<file path="src/rtl/button_conditioner.sv">
// button_conditioner: conditions the four raw Pong push-buttons (up, down, left, right).
// Each channel: 2-flop synchronizer -> counter debouncer -> registered rising-edge
// detector -> optional auto-repeat FSM, with an opposite-pair lockout on btn_move.
// Build option: define BTN_AUTOREPEAT_EN to build the auto-repeat FSMs; without it
// btn_move is the press pulse only (opposite-pair rule still applied).
module button_conditioner #(
  parameter int unsigned DEBOUNCE_CYCLES = 500000,
  parameter int unsigned REPEAT_DELAY    = 25000000,
  parameter int unsigned REPEAT_RATE     = 5000000
) (
  input  logic       clk,
  input  logic       rst,
  input  logic [3:0] btn_raw,
  output logic [3:0] btn_level,
  output logic [3:0] btn_press,
  output logic [3:0] btn_move
);

  localparam int unsigned NCH = 4;
  localparam int unsigned DW  = $clog2(DEBOUNCE_CYCLES + 1);
  localparam logic [DW-1:0] DEB_LAST = DW'(DEBOUNCE_CYCLES - 1);

  // Reject configurations where a terminal count of N-1 would be meaningless
  if (DEBOUNCE_CYCLES < 2 || REPEAT_DELAY < 2 || REPEAT_RATE < 2) begin : g_param_check
    $error("button_conditioner: DEBOUNCE_CYCLES, REPEAT_DELAY and REPEAT_RATE must be >= 2");
  end

  logic [NCH-1:0] s1;
  logic [NCH-1:0] s2;
  logic [NCH-1:0] level;
  logic [DW-1:0]  db_cnt [NCH];
  logic [NCH-1:0] rise_c;
  logic [NCH-1:0] rpt_pulse_c;
  logic [NCH-1:0] move_c;

  // Two-flop synchronizer; only s2 is used downstream
  always_ff @(posedge clk) begin
    if (rst) begin
      s1 <= '0;
      s2 <= '0;
    end else begin
      s1 <= btn_raw;
      s2 <= s1;
    end
  end

  // Debouncer: level flips after DEBOUNCE_CYCLES consecutive differing samples
  always_ff @(posedge clk) begin
    if (rst) begin
      level <= '0;
      for (int i = 0; i < NCH; i++) db_cnt[i] <= '0;
    end else begin
      for (int i = 0; i < NCH; i++) begin
        if (s2[i] == level[i]) begin
          db_cnt[i] <= '0;
        end else if (db_cnt[i] == DEB_LAST) begin
          level[i]  <= ~level[i];
          db_cnt[i] <= '0;
        end else begin
          db_cnt[i] <= db_cnt[i] + DW'(1);
        end
      end
    end
  end

  // Rising edge of the debounced level; btn_level holds the previous level
  assign rise_c = level & ~btn_level;

`ifdef BTN_AUTOREPEAT_EN
  localparam int unsigned RMAX = (REPEAT_DELAY > REPEAT_RATE) ? REPEAT_DELAY : REPEAT_RATE;
  localparam int unsigned RW   = $clog2(RMAX + 1);
  localparam logic [RW-1:0] DELAY_LAST = RW'(REPEAT_DELAY - 1);
  localparam logic [RW-1:0] RATE_LAST  = RW'(REPEAT_RATE - 1);

  localparam logic [1:0] ST_IDLE   = 2'd0;
  localparam logic [1:0] ST_DELAY  = 2'd1;
  localparam logic [1:0] ST_REPEAT = 2'd2;

  logic [1:0]    state         [NCH];
  logic [1:0]    state_nxt_c   [NCH];
  logic [RW-1:0] rpt_cnt       [NCH];
  logic [RW-1:0] rpt_cnt_nxt_c [NCH];

  // Repeat FSM state and counter registers
  always_ff @(posedge clk) begin
    if (rst) begin
      for (int i = 0; i < NCH; i++) begin
        state[i]   <= ST_IDLE;
        rpt_cnt[i] <= '0;
      end
    end else begin
      for (int i = 0; i < NCH; i++) begin
        state[i]   <= state_nxt_c[i];
        rpt_cnt[i] <= rpt_cnt_nxt_c[i];
      end
    end
  end

  // Repeat FSM next state and pulse; a released level aborts with no pulse
  always_comb begin
    for (int i = 0; i < NCH; i++) begin
      state_nxt_c[i]   = state[i];
      rpt_cnt_nxt_c[i] = rpt_cnt[i];
      rpt_pulse_c[i]   = 1'b0;
      if (!level[i]) begin
        state_nxt_c[i]   = ST_IDLE;
        rpt_cnt_nxt_c[i] = '0;
      end else begin
        case (state[i])
          ST_IDLE: begin
            if (rise_c[i]) begin
              state_nxt_c[i]   = ST_DELAY;
              rpt_cnt_nxt_c[i] = '0;
            end
          end
          ST_DELAY: begin
            if (rpt_cnt[i] == DELAY_LAST) begin
              rpt_pulse_c[i]   = 1'b1;
              rpt_cnt_nxt_c[i] = '0;
              state_nxt_c[i]   = ST_REPEAT;
            end else begin
              rpt_cnt_nxt_c[i] = rpt_cnt[i] + RW'(1);
            end
          end
          ST_REPEAT: begin
            if (rpt_cnt[i] == RATE_LAST) begin
              rpt_pulse_c[i]   = 1'b1;
              rpt_cnt_nxt_c[i] = '0;
            end else begin
              rpt_cnt_nxt_c[i] = rpt_cnt[i] + RW'(1);
            end
          end
          default: begin
            state_nxt_c[i]   = ST_IDLE;
            rpt_cnt_nxt_c[i] = '0;
          end
        endcase
      end
    end
  end
`else
  assign rpt_pulse_c = '0;
`endif

  // Move pulses with opposite-pair lockout, judged on the level being registered
  always_comb begin
    move_c = rise_c | rpt_pulse_c;
    if (level[0] & level[1]) move_c[1:0] = 2'b00;
    if (level[2] & level[3]) move_c[3:2] = 2'b00;
  end

  // Output registers
  always_ff @(posedge clk) begin
    if (rst) begin
      btn_level <= '0;
      btn_press <= '0;
      btn_move  <= '0;
    end else begin
      btn_level <= level;
      btn_press <= rise_c;
      btn_move  <= move_c;
    end
  end

endmodule

</file>
<file path="config.mk">
export PLATFORM = ihp-sg13g2
export DESIGN_NAME = button_conditioner
export DESIGN_NICKNAME = d
export VERILOG_FILES = /design/src/rtl/button_conditioner.sv
export SDC_FILE = /design/constraint.sdc
export NUM_CORES = 1
export LEC_CHECK = 0
export ABC_AREA = 1
export BUFFER_PORTS_ARGS = -buffer_cell sg13g2_buf_2
export CORE_UTILIZATION = 30
export CTS_CLUSTER_SIZE = 6
export DETAILED_ROUTE_END_ITERATION = 6
export HOLD_SLACK_MARGIN = 0.05
export SLEW_MARGIN = 20
export SYNTH_ARGS = -nofsm -noshare
export SYNTH_HDL_FRONTEND = slang
export SYNTH_SLANG_ARGS = --single-unit
</file>
<file path="constraint.sdc">
create_clock -name clk -period 4.59 [get_ports clk]
set_input_delay 0.918 -clock clk [delete_from_list [all_inputs] [get_ports clk]]
set_output_delay 0.918 -clock clk [all_outputs]
set_load 0.005 [all_outputs]
</file>
==> results of run 1 <==
power breakdown:
| part | internal (mW) | total, mW | switching, mW |
|---|---|---|---|
| Sequential | 1.18 | 1.19 | 0.00140 |
| Clock | 0.529 | 0.787 | 0.257 |
| Combinational | 0.00426 | 0.0199 | 0.0156 |
| Total | 1.72 | 1.99 | 0.274 |
cell families after synthesis:
group	Yosys count	share of synthesized area
DFF	100	0.6152
other	1	0.0009114
and+or+nand+nor	274	0.3078
buffers and inverters	76	0.05332
AOI/OAI and AO/OA	20	0.02278
per-stage QoR:
step	setup slack [ns]	total power [mW]	area, µm²	utilization	hold WS [ns]
final	2.838	1.992	9673	0.3755	0.2561
after global routing	2.555	2.056	9673	0.3755	0.2439
after CTS	2.823	2.011	9673	0.3755	0.2593
after detailed placement	2.717	1.215	8858	0.3439	0.2481
after global placement	2.746	1.215	8858	0.3439	0.2488
after floorplan	2.806	1.211	8682	-	0.2464
metal layers:
| metal | share of wire | up-vias | global-route usage |
|---|---|---|---|
| Metal5 | 0 | - | 0 |
| Metal2 | 0.54 | 1234 | 0.09057 |
| Metal1 | - | 1788 | - |
| Metal4 | 0.018 | 0 | 0 |
| Metal3 | 0.45 | 17 | 0.06292 |
registers in the layout, indices dropped and copies added, names as in the netlist:
| signal | count |
|---|---|
| db_cnt | 76 |
| btn_move | 4 |
| btn_press | 4 |
| level | 4 |
| s1 | 4 |
| btn_level | 4 |
| s2 | 4 |
worst reg2reg max path, stage by stage (launching register included):
cell and delay [ns]:
dfrbpq_1 0.20, nand2_2 0.07, nor3_2 0.14, nand4_1 0.20, nor3_2 0.15, nand3_1 0.17
nor3_2 0.16, nand3_1 0.17, nor3_2 0.17, nand2_2 0.08, nand2_2 0.04, nor2b_2 0.09
final timing paths:
| path | startpoint | to |
|---|---|---|
| worst max-delay path | db_cnt[2][0] | db_cnt[2][18] |
| worst min-delay path | s1[2] | s2[2] |
| worst max register to register | db_cnt[2][0] | db_cnt[2][18] |
| worst min register to register | s1[2] | s2[2] |
area by class of cell:
type / count / area share
sequential: 100 / 0.5065
multi-input combinational: 294 / 0.2722
clock buffer: 17 / 0.07747
tie: 100 / 0.07503
inverter: 70 / 0.03939
timing repair buffer: 26 / 0.02270
clock inverter: 12 / 0.006753
cells in the final DEF, fill, tap and decap left out, types with 2 or more instances in the layout:
cell and count:
a21oi_1 10, and2_1 6, buf_1 9, buf_16 16
buf_2 17, dfrbpq_1 100, inv_1 82, nand2_1 23
nand2_2 16, nand2b_1 2, nand3_1 4, nand4_1 9
nor2_1 98, nor2b_1 11, nor2b_2 12, nor3_1 72
nor3_2 10, nor4_1 9, o21ai_1 10, tiehi 100
==> impl_metrics.env, run 1 <==
export IMPL_routed_wl_metal4_um=184
export IMPL_clk_latency_ns=0.30
export IMPL_hpwl_mm=7.575
export IMPL_route_metal3_wl_mm=4.450
export IMPL_cp_max_fo=4
export IMPL_cp_arrival_ns=1.93
export IMPL_synth_top_area_share=0.6152
export IMPL_die_height_um=197.9
export IMPL_cts_tree="done"
export IMPL_post_cts_resized=0
export IMPL_ys_flop_type="dfrbpq_1"
export IMPL_finalHoldViolCount=0
export IMPL_clockBufferDepth=2
export IMPL_antenna_found_initial=0
export IMPL_first_iter_violations=147
export IMPL_worst_path_stages=11
export IMPL_syn2layout_area_growth_pct=21.46
export IMPL_cp_end_kind="flip-flop"
export IMPL_synth_distinct_cells=20
export IMPL_post_cts_setup_buffers=0
export IMPL_multi_input_area_um2=2633
export IMPL_grt_pass1_wl_mm=17.12
export IMPL_ant_nets=0
export IMPL_violations="max-fanout violations"
export IMPL_fin_crit_sh=0.3818
export IMPL_track_usage=0.03769
export IMPL_synth_area_leader_cell="dfrbpq_1"
export IMPL_finalMaxSlewViolations=0
export IMPL_htree_levels=4
export IMPL_cp_data_required_time_ns=4.76
export IMPL_setup_worst_path_start_class="flip-flop"
export IMPL_diodes=0
export IMPL_clk_pin_slew_ns=0.03
export IMPL_drv_fanout=1
export IMPL_synth_area_per_cell_um2=16.91
export IMPL_leakage_nw=1043
export IMPL_core_um2=25760
export IMPL_die_w_um=197.9
export IMPL_status="complete, but fails checks"
export IMPL_gp_congestion=0.4531
export IMPL_final_seq_area_um2=4899
export IMPL_fin_cells=619
export IMPL_worstRegToRegCells=11
export IMPL_grt_pass1_vias=3156
export IMPL_grt_max_degree=17
export IMPL_yosysMostFrequentCell="dfrbpq_1"
export IMPL_ios=18
export IMPL_dpl_cell_count=590
export IMPL_routed_wl_mm=9.971
export IMPL_grt_overflow_total=0
export IMPL_fmax_mhz=570.7
export IMPL_die_area_um2=39170
export IMPL_p_per_area_nw_per_um2=206.0
export IMPL_cp_slowest_stage_delay_ns=0.20
export IMPL_hold_class="flip-flop to flip-flop"
export IMPL_yosys_warnings=1
export IMPL_final_net_count=615
export IMPL_dr_total_vias=3039
export IMPL_yosys_top_cells_area="dfrbpq_1 (62%), nor2_1 (8.9%), nor3_1 (8.2%)"
export IMPL_synth_common_cells="dfrbpq_1 (100), nor2_1 (98), nor3_1 (72), inv_1 (70), nand2_1 (23)"
export IMPL_drtPass1Iterations=4
export IMPL_period_needed_ns=1.752
export IMPL_layout_drive_gt1_share=0.1179
export IMPL_r2r_setup_slack_ns=2.84
export IMPL_row_count=42
export IMPL_critPathTopFamily="simple AND/OR/NAND/NOR gates"
export IMPL_postSynthCellCount=471
export IMPL_crit_path_frequent_cell="nor3_2"
export IMPL_ys_ff_latch=100
export IMPL_ys_seq_area_frac=0.6152
export IMPL_ir_drop_mv=2.272
export IMPL_timing_critical_path_buf_inv=0
export IMPL_hold_depth=1
export IMPL_skew_ns=0.01347
export IMPL_tns_ns=0
export IMPL_initial_core_util=0.3092
export IMPL_cts_root_buf="buf_8"
export IMPL_cts_buffers_inserted=17
export IMPL_crit_chain="nand2_2 -> nor3_2 -> nand4_1 -> nor3_2 -> nand3_1 -> nor3_2 -> nand3_1 -> nor3_2 -> nand2_2 -> nand2_2 -> nor2b_2"
export IMPL_viasPerCell=4.910
export IMPL_worstMarginPinSlew_ns=0.2378
export IMPL_post_drt_wl_per_cell_um=16.11
export IMPL_crit_type="flip-flop to flip-flop"
export IMPL_n_fill_cell=1625
export IMPL_syn_area_um2=7963
export IMPL_setup_viol=0
export IMPL_rsz0062_at_grt="no"
export IMPL_cap_violations=0
export IMPL_clkSinkCount=100
export IMPL_cp_slowest_cell="dfrbpq_1"
export IMPL_slew_headroom=0.9051
export IMPL_port_buffer_count=17
export IMPL_postCtsHoldBufs=0
export IMPL_wl_metal2_mm=5.336
export IMPL_taps=0
export IMPL_drc=0
Note: power is estimated with default switching activity, not from simulation.
==> run 2: changes to the inputs <==
==> constraint.sdc (replaced) <==
create_clock -name clk -period 1.55 [get_ports clk]
set_input_delay 0.31 -clock clk [delete_from_list [all_inputs] [get_ports clk]]
set_output_delay 0.31 -clock clk [all_outputs]
set_load 0.005 [all_outputs]
==> impl_metrics.env, run 2 (same netlist as run 1, synthesis figures left out) <==
export IMPL_cp_data_required_time_ns=1.73
export IMPL_fin_area_um2=10300
export IMPL_cts_buffers_inserted=17
export IMPL_clockBufferDepth=2
export IMPL_grt_max_degree=17
export IMPL_drc=0
export IMPL_grt_most_used_layer="Metal2"
export IMPL_drv_fanout=1
export IMPL_cp_end_kind="flip-flop"
export IMPL_taps=0
export IMPL_largest_reg_flops=76
export IMPL_grt_pass1_vias=3144
export IMPL_holdWs_ns=0.1677
export IMPL_antenna_found_initial=0
export IMPL_layout_common_cells="tiehi (100), nor2_1 (91), dfrbpq_1 (89)"
export IMPL_finalMaxSlewViolations=0
export IMPL_die_w_um=197.9
export IMPL_layout_drive_gt1_share=0.1711
export IMPL_final_net_count=680
export IMPL_syn2layout_area_growth_pct=29.35
export IMPL_clk_pin_slew_ns=0.03
export IMPL_cts_tree="done"
export IMPL_hold_path_end="s1[2]"
export IMPL_ir_drop_mv=9.563
export IMPL_final_core_util=0.3999
export IMPL_fmax_mhz=643.6
export IMPL_postCtsHoldBufs=0
export IMPL_fin_total_pwr_mw=5.897
export IMPL_period_needed_ns=1.554
export IMPL_row_count=42
export IMPL_initial_core_util=0.3092
export IMPL_regMostFlops="db_cnt"
export IMPL_port_buffer_count=17
export IMPL_setup_ws_ns=-0.003673
export IMPL_ios=18
export IMPL_multi_input_area_um2=2751
export IMPL_hold_class="input pin to flip-flop"
export IMPL_clkSinkCount=100
export IMPL_finalHoldViolCount=0
export IMPL_routed_wl_mm=10.96
export IMPL_post_drt_wl_per_cell_um=16.02
export IMPL_cts_root_buf="buf_8"
export IMPL_grtUsagemetal4=0
export IMPL_hold_depth=2
export IMPL_status="complete, but fails checks"
export IMPL_diodes=0
export IMPL_dr_total_vias=3249
export IMPL_setup_worst_path_start_class="flip-flop"
export IMPL_cp_arrival_ns=1.73
export IMPL_grt_overflow_total=0
export IMPL_die_height_um=197.9
export IMPL_p_per_area_nw_per_um2=572.5
export IMPL_placed_cell_area_um2=9019
export IMPL_worstRegToRegCells=16
export IMPL_hold_start="btn_raw[2]"
export IMPL_cp_max_fo=3
export IMPL_track_usage=0.03709
export IMPL_clk_latency_ns=0.29
export IMPL_core_um2=25760
export IMPL_use_metal3=0.06345
export IMPL_htree_levels=4
export IMPL_skew_ns=0.003551
export IMPL_crit_type="flip-flop to flip-flop"
export IMPL_setup_viol=2
export IMPL_die_area_um2=39170
export IMPL_grt_pass1_wl_mm=17.04
export IMPL_violations="max-fanout violations, negative setup slack"
export IMPL_leakage_nw=1005
export IMPL_n_fill_cell=1622
export IMPL_final_seq_area_um2=4919
export IMPL_slew_headroom=0.9074
export IMPL_final_common_cell="tiehi"
export IMPL_gp_congestion=0.4540
export IMPL_fin_crit_sh=1.002
export IMPL_timing_rr_end="db_cnt[0][17]"
export IMPL_ant_nets=0
export IMPL_hpwl_mm=7.531
export IMPL_first_iter_violations=111
export IMPL_worstMarginPinSlew_ns=0.2321
export IMPL_r2r_start="db_cnt[0][0]"
export IMPL_r2r_setup_slack_ns=-0.004
export IMPL_metal2_usage=0.08718
export IMPL_viasPerCell=4.750
export IMPL_drtPass1Iterations=4
export IMPL_cap_violations=0
export IMPL_rsz0062_at_grt="yes"
[run 2: changes by cell type in the layout (fill, tap and decap cells not counted), moves of 8 or more]
cell      change
buf_1        +62
dfrbpq_1     -11
dfrbpq_2     +11
nand2_1       -8
nand2_2       +8
[run 2: power by group]
part / internal, mW / total (mW) / switching (mW)
clock: 1.57 / 2.32 / 0.756
combinational: 0.0136 / 0.0621 / 0.0485
sequential: 3.51 / 3.51 / 0.00386
[run 2: area by class of cell]
cell class	count	area share
Clock buffer	17	0.07275
Clock inverter	12	0.006341
Inverter	70	0.03822
Multi-Input combinational cell	294	0.2670
Sequential cell	100	0.4775
Tie cell	100	0.07046
Timing Repair Buffer	91	0.06764
[run 2: worst max path at each step]
stage / start / end / slack [ns] / cells after the start
finish: db_cnt[0][0] / db_cnt[0][17] / -0.004 / 16
detailed placement: db_cnt[1][0] / db_cnt[1][17] / -0.03 / 16
CTS: db_cnt[0][0] / db_cnt[0][16] / 0.005 / 16
global placement: db_cnt[1][0] / db_cnt[1][17] / 0.02 / 16
global route: db_cnt[0][0] / db_cnt[0][17] / -0.15 / 16
floorplan: db_cnt[2][0] / db_cnt[2][18] / 0.03 / 11
[run 2: worst max-delay path, stage by stage, from the launching register on]
cell and delay (ns):
dfrbpq_2 0.20, nand2_2 0.07, nor2b_2 0.07, nand2_2 0.06, nor2b_2 0.07, nand2_2 0.06
nor2b_2 0.06, nand2_2 0.07, nor3_2 0.12, nand2_2 0.07, nor2b_2 0.07, nand2_2 0.06
nor3_2 0.13, nand2_2 0.11, buf_1 0.09, o21ai_1 0.08, nor2_1 0.05
[run 2: timing repair]
action	in CTS	in global routing
setup buffers	2	41
pin swaps	2	18
endpoints found under the setup margin	5	19
gates resized for setup	5	39
cloned	0	0
[run 2: metrics by stage]
step	TNS, ns	worst slack [ns]	cells
detailed placement	-0.08090	-0.02604	612
global route	-1.627	-0.1522	684
global placement	0	0.02082	612
finish	-0.004164	-0.003673	684
CTS	0	0.004922	643
floorplan	0	0.02554	570
[run 2: layer usage]
layer | part of all wire | vias to the layer above | routed length (µm)
Metal4 | 0.0086 | 0 | 94
Metal1 | - | 1911 | -
Metal2 | 0.57 | 1316 | 6286
Metal3 | 0.42 | 22 | 4580
Metal5 | 0 | - | 0
==> run 3: changes to the inputs <==
--- a/config.mk
+++ b/config.mk
@@ -5,9 +5,8 @@
 export SDC_FILE = /design/constraint.sdc
 export NUM_CORES = 1
 export LEC_CHECK = 0
-export ABC_AREA = 1
 export BUFFER_PORTS_ARGS = -buffer_cell sg13g2_buf_2
-export CORE_UTILIZATION = 30
+export CORE_UTILIZATION = 25
 export CTS_CLUSTER_SIZE = 6
 export DETAILED_ROUTE_END_ITERATION = 6
 export HOLD_SLACK_MARGIN = 0.05
==> impl_metrics.env, run 3 <==
export IMPL_yosysMostFrequentCell="dfrbpq_1"
export IMPL_clk_latency_ns=0.30
export IMPL_startpoint="db_cnt[3][0]"
export IMPL_viasPerCell=5.552
export IMPL_cts_buffers_inserted=17
export IMPL_track_usage=0.03461
export IMPL_r2r_start="db_cnt[3][0]"
export IMPL_drc=0
export IMPL_synth_compound_area_frac=0.01616
export IMPL_clockBufferDepth=2
export IMPL_ant_nets=0
export IMPL_cap_violations=0
export IMPL_grt_pass1_vias=3639
export IMPL_drtPass1Iterations=4
export IMPL_layout_common_cells="dfrbpq_1 (100), tiehi (100), nor2_1 (85)"
export IMPL_postSynthCellCount=509
export IMPL_fin_crit_sh=0.8079
export IMPL_critPathTopFamily="simple AND/OR/NAND/NOR gates"
export IMPL_yosys_top_cells_area="dfrbpq_1 (53%), xnor2_1 (7.9%), nor2_1 (6.7%)"
export IMPL_dr_total_vias=3481
export IMPL_cp_data_required_time_ns=1.72
export IMPL_setup_worst_path_start_class="flip-flop"
export IMPL_setup_viol=0
export IMPL_ys_ff_latch=100
export IMPL_crit_type="flip-flop to flip-flop"
export IMPL_post_cts_setup_buffers=0
export IMPL_synth_area_leader_cell="dfrbpq_1"
export IMPL_antenna_found_initial=0
export IMPL_rsz0062_at_grt="no"
export IMPL_syn2layout_area_growth_pct=13.38
export IMPL_post_cts_resized=0
export IMPL_synth_top_area_share=0.5322
export IMPL_post_drt_wl_per_cell_um=19.70
export IMPL_setup_ws_ns=0.2978
export IMPL_first_iter_violations=222
export IMPL_period_needed_ns=1.252
export IMPL_pre_cts_ws_ns=0.3028
export IMPL_layout_drive_gt1_share=0.06539
export IMPL_finalHoldViolCount=0
export IMPL_cp_end_kind="flip-flop"
export IMPL_core_um2=36200
export IMPL_cp_arrival_ns=1.43
export IMPL_final_net_count=623
export IMPL_cp_slowest_cell="o21ai_1"
export IMPL_synth_common_cells="dfrbpq_1 (100), nor2_1 (85), xnor2_1 (50), nand4_1 (33), nor4_1 (30)"
export IMPL_htree_levels=4
export IMPL_tns_ns=0
export IMPL_cts_root_buf="buf_8"
export IMPL_syn_area_um2=9204
export IMPL_gp_congestion=0.4505
export IMPL_hold_class="input pin to flip-flop"
export IMPL_ys_flop_type="dfrbpq_1"
export IMPL_yosys_warnings=1
export IMPL_placed_cell_area_um2=9622
export IMPL_fin_area_um2=10440
export IMPL_port_buffer_count=17
export IMPL_p_per_area_nw_per_um2=565.9
export IMPL_slew_headroom=0.8883
export IMPL_die_height_um=226.9
export IMPL_synth_distinct_cells=28
export IMPL_timing_critical_path_buf_inv=1
export IMPL_crit_chain="and4_1 -> nand4_1 -> o21ai_1 -> buf_1 -> nor2_1"
export IMPL_fmax_mhz=798.6
export IMPL_largest_reg_flops=76
export IMPL_routed_wl_mm=12.35
export IMPL_grt_overflow_total=0
export IMPL_ir_drop_mv=4.211
export IMPL_final_core_util=0.2883
export IMPL_worstMarginPinSlew_ns=0.2801
export IMPL_cts_tree="done"
export IMPL_diodes=0
export IMPL_status="complete, but fails checks"
export IMPL_hold_start="btn_raw[2]"
export IMPL_initial_core_util=0.2543
export IMPL_clk_pin_slew_ns=0.03
export IMPL_die_w_um=226.9
export IMPL_regMostFlops="db_cnt"
export IMPL_ios=18
export IMPL_cp_slowest_stage_delay_ns=0.27
export IMPL_drv_fanout=1
export IMPL_ys_seq_area_frac=0.5322
export IMPL_synth_xor_area_share=0.1072
export IMPL_skew_ns=0.004061
export IMPL_hpwl_mm=9.190
export IMPL_row_count=50
export IMPL_synth_simple_gate_area_frac=0.2570
export IMPL_cp_max_fo=6
export IMPL_clkSinkCount=100
export IMPL_finalMaxSlewViolations=0
export IMPL_die_area_um2=51470
export IMPL_taps=0
export IMPL_grt_max_degree=17
export IMPL_synthMuxAreaShare=0.007885
export IMPL_postCtsHoldBufs=0
export IMPL_synth_area_per_cell_um2=18.08
export IMPL_grt_pass1_wl_mm=21.15
export IMPL_leakage_nw=1650
export IMPL_violations="max-fanout violations"
export IMPL_synth_comb_area_leader="simple AND/OR/NAND/NOR gates"
-- run 3: changes by cell type after synthesis, moves of 13 or more --
cell and change:
nor4_1 +21, xor2_1 +18, inv_1 -48, nor2_1 -13, xnor2_1 +50, nand2_2 -16, nor3_1 -55, nand4_1 +24
buf_2 +15
-- run 3: logic make-up (layout without fill, tap and decap cells) --
family | Yosys count | count (layout)
and+or+nand+nor | 251 | 251
DFF | 100 | 100
AOI/OAI and AO/OA | 16 | 16
muxes | 4 | 4
other | 1 | 100
buffers and inverters | 69 | 88
xor gates and xnor gates | 68 | 68
-- run 3: cell type report --
type                    instances  area (µm²)
inverters                      22       119.8
clock inverters                12       65.32
clock buffers                  17       749.3
repair buffers                 37       303.0
multi-input cells             339        3574
tie cells                     100       725.8
fillers                      2394       25760
flip-flops and latches        100        4899
-- run 3: path summary, 6_finish.rpt --
path,cells past startpoint,to,slack [ns]
min reg2reg,1,s2[1],0.26
max reg2reg,5,db_cnt[3][6],0.30
min,2,s1[2],0.18
max,5,db_cnt[3][6],0.30
-- run 3: where the power goes --
group / switching, mW / internal [mW]
registers: 0.00466 / 3.51
logic: 0.0455 / 0.0169
clock network: 0.765 / 1.57
total: 0.815 / 5.09
-- run 3: metal layers --
layer / vias up / track usage / routed length (µm)
Metal1: 1914 / - / -
Metal2: 1535 / 0.08803 / 6887
Metal3: 32 / 0.05386 / 5303
Metal4: 0 / 0 / 160
Metal5: - / 0 / 0
-- run 3: per-stage QoR --
| step | hold WS (ns) | total power, mW | std cells |
|---|---|---|---|
| 6_report | 0.1773 | 5.906 | 627 |
| 5_1_grt | 0.1637 | 6.070 | 627 |
| 4_1_cts | 0.1671 | 5.961 | 627 |
| 3_5_place_dp | 0.2489 | 3.602 | 598 |
| 3_3_place_gp | 0.2507 | 3.602 | 598 |
| 2_1_floorplan | 0.2464 | 3.599 | 608 |
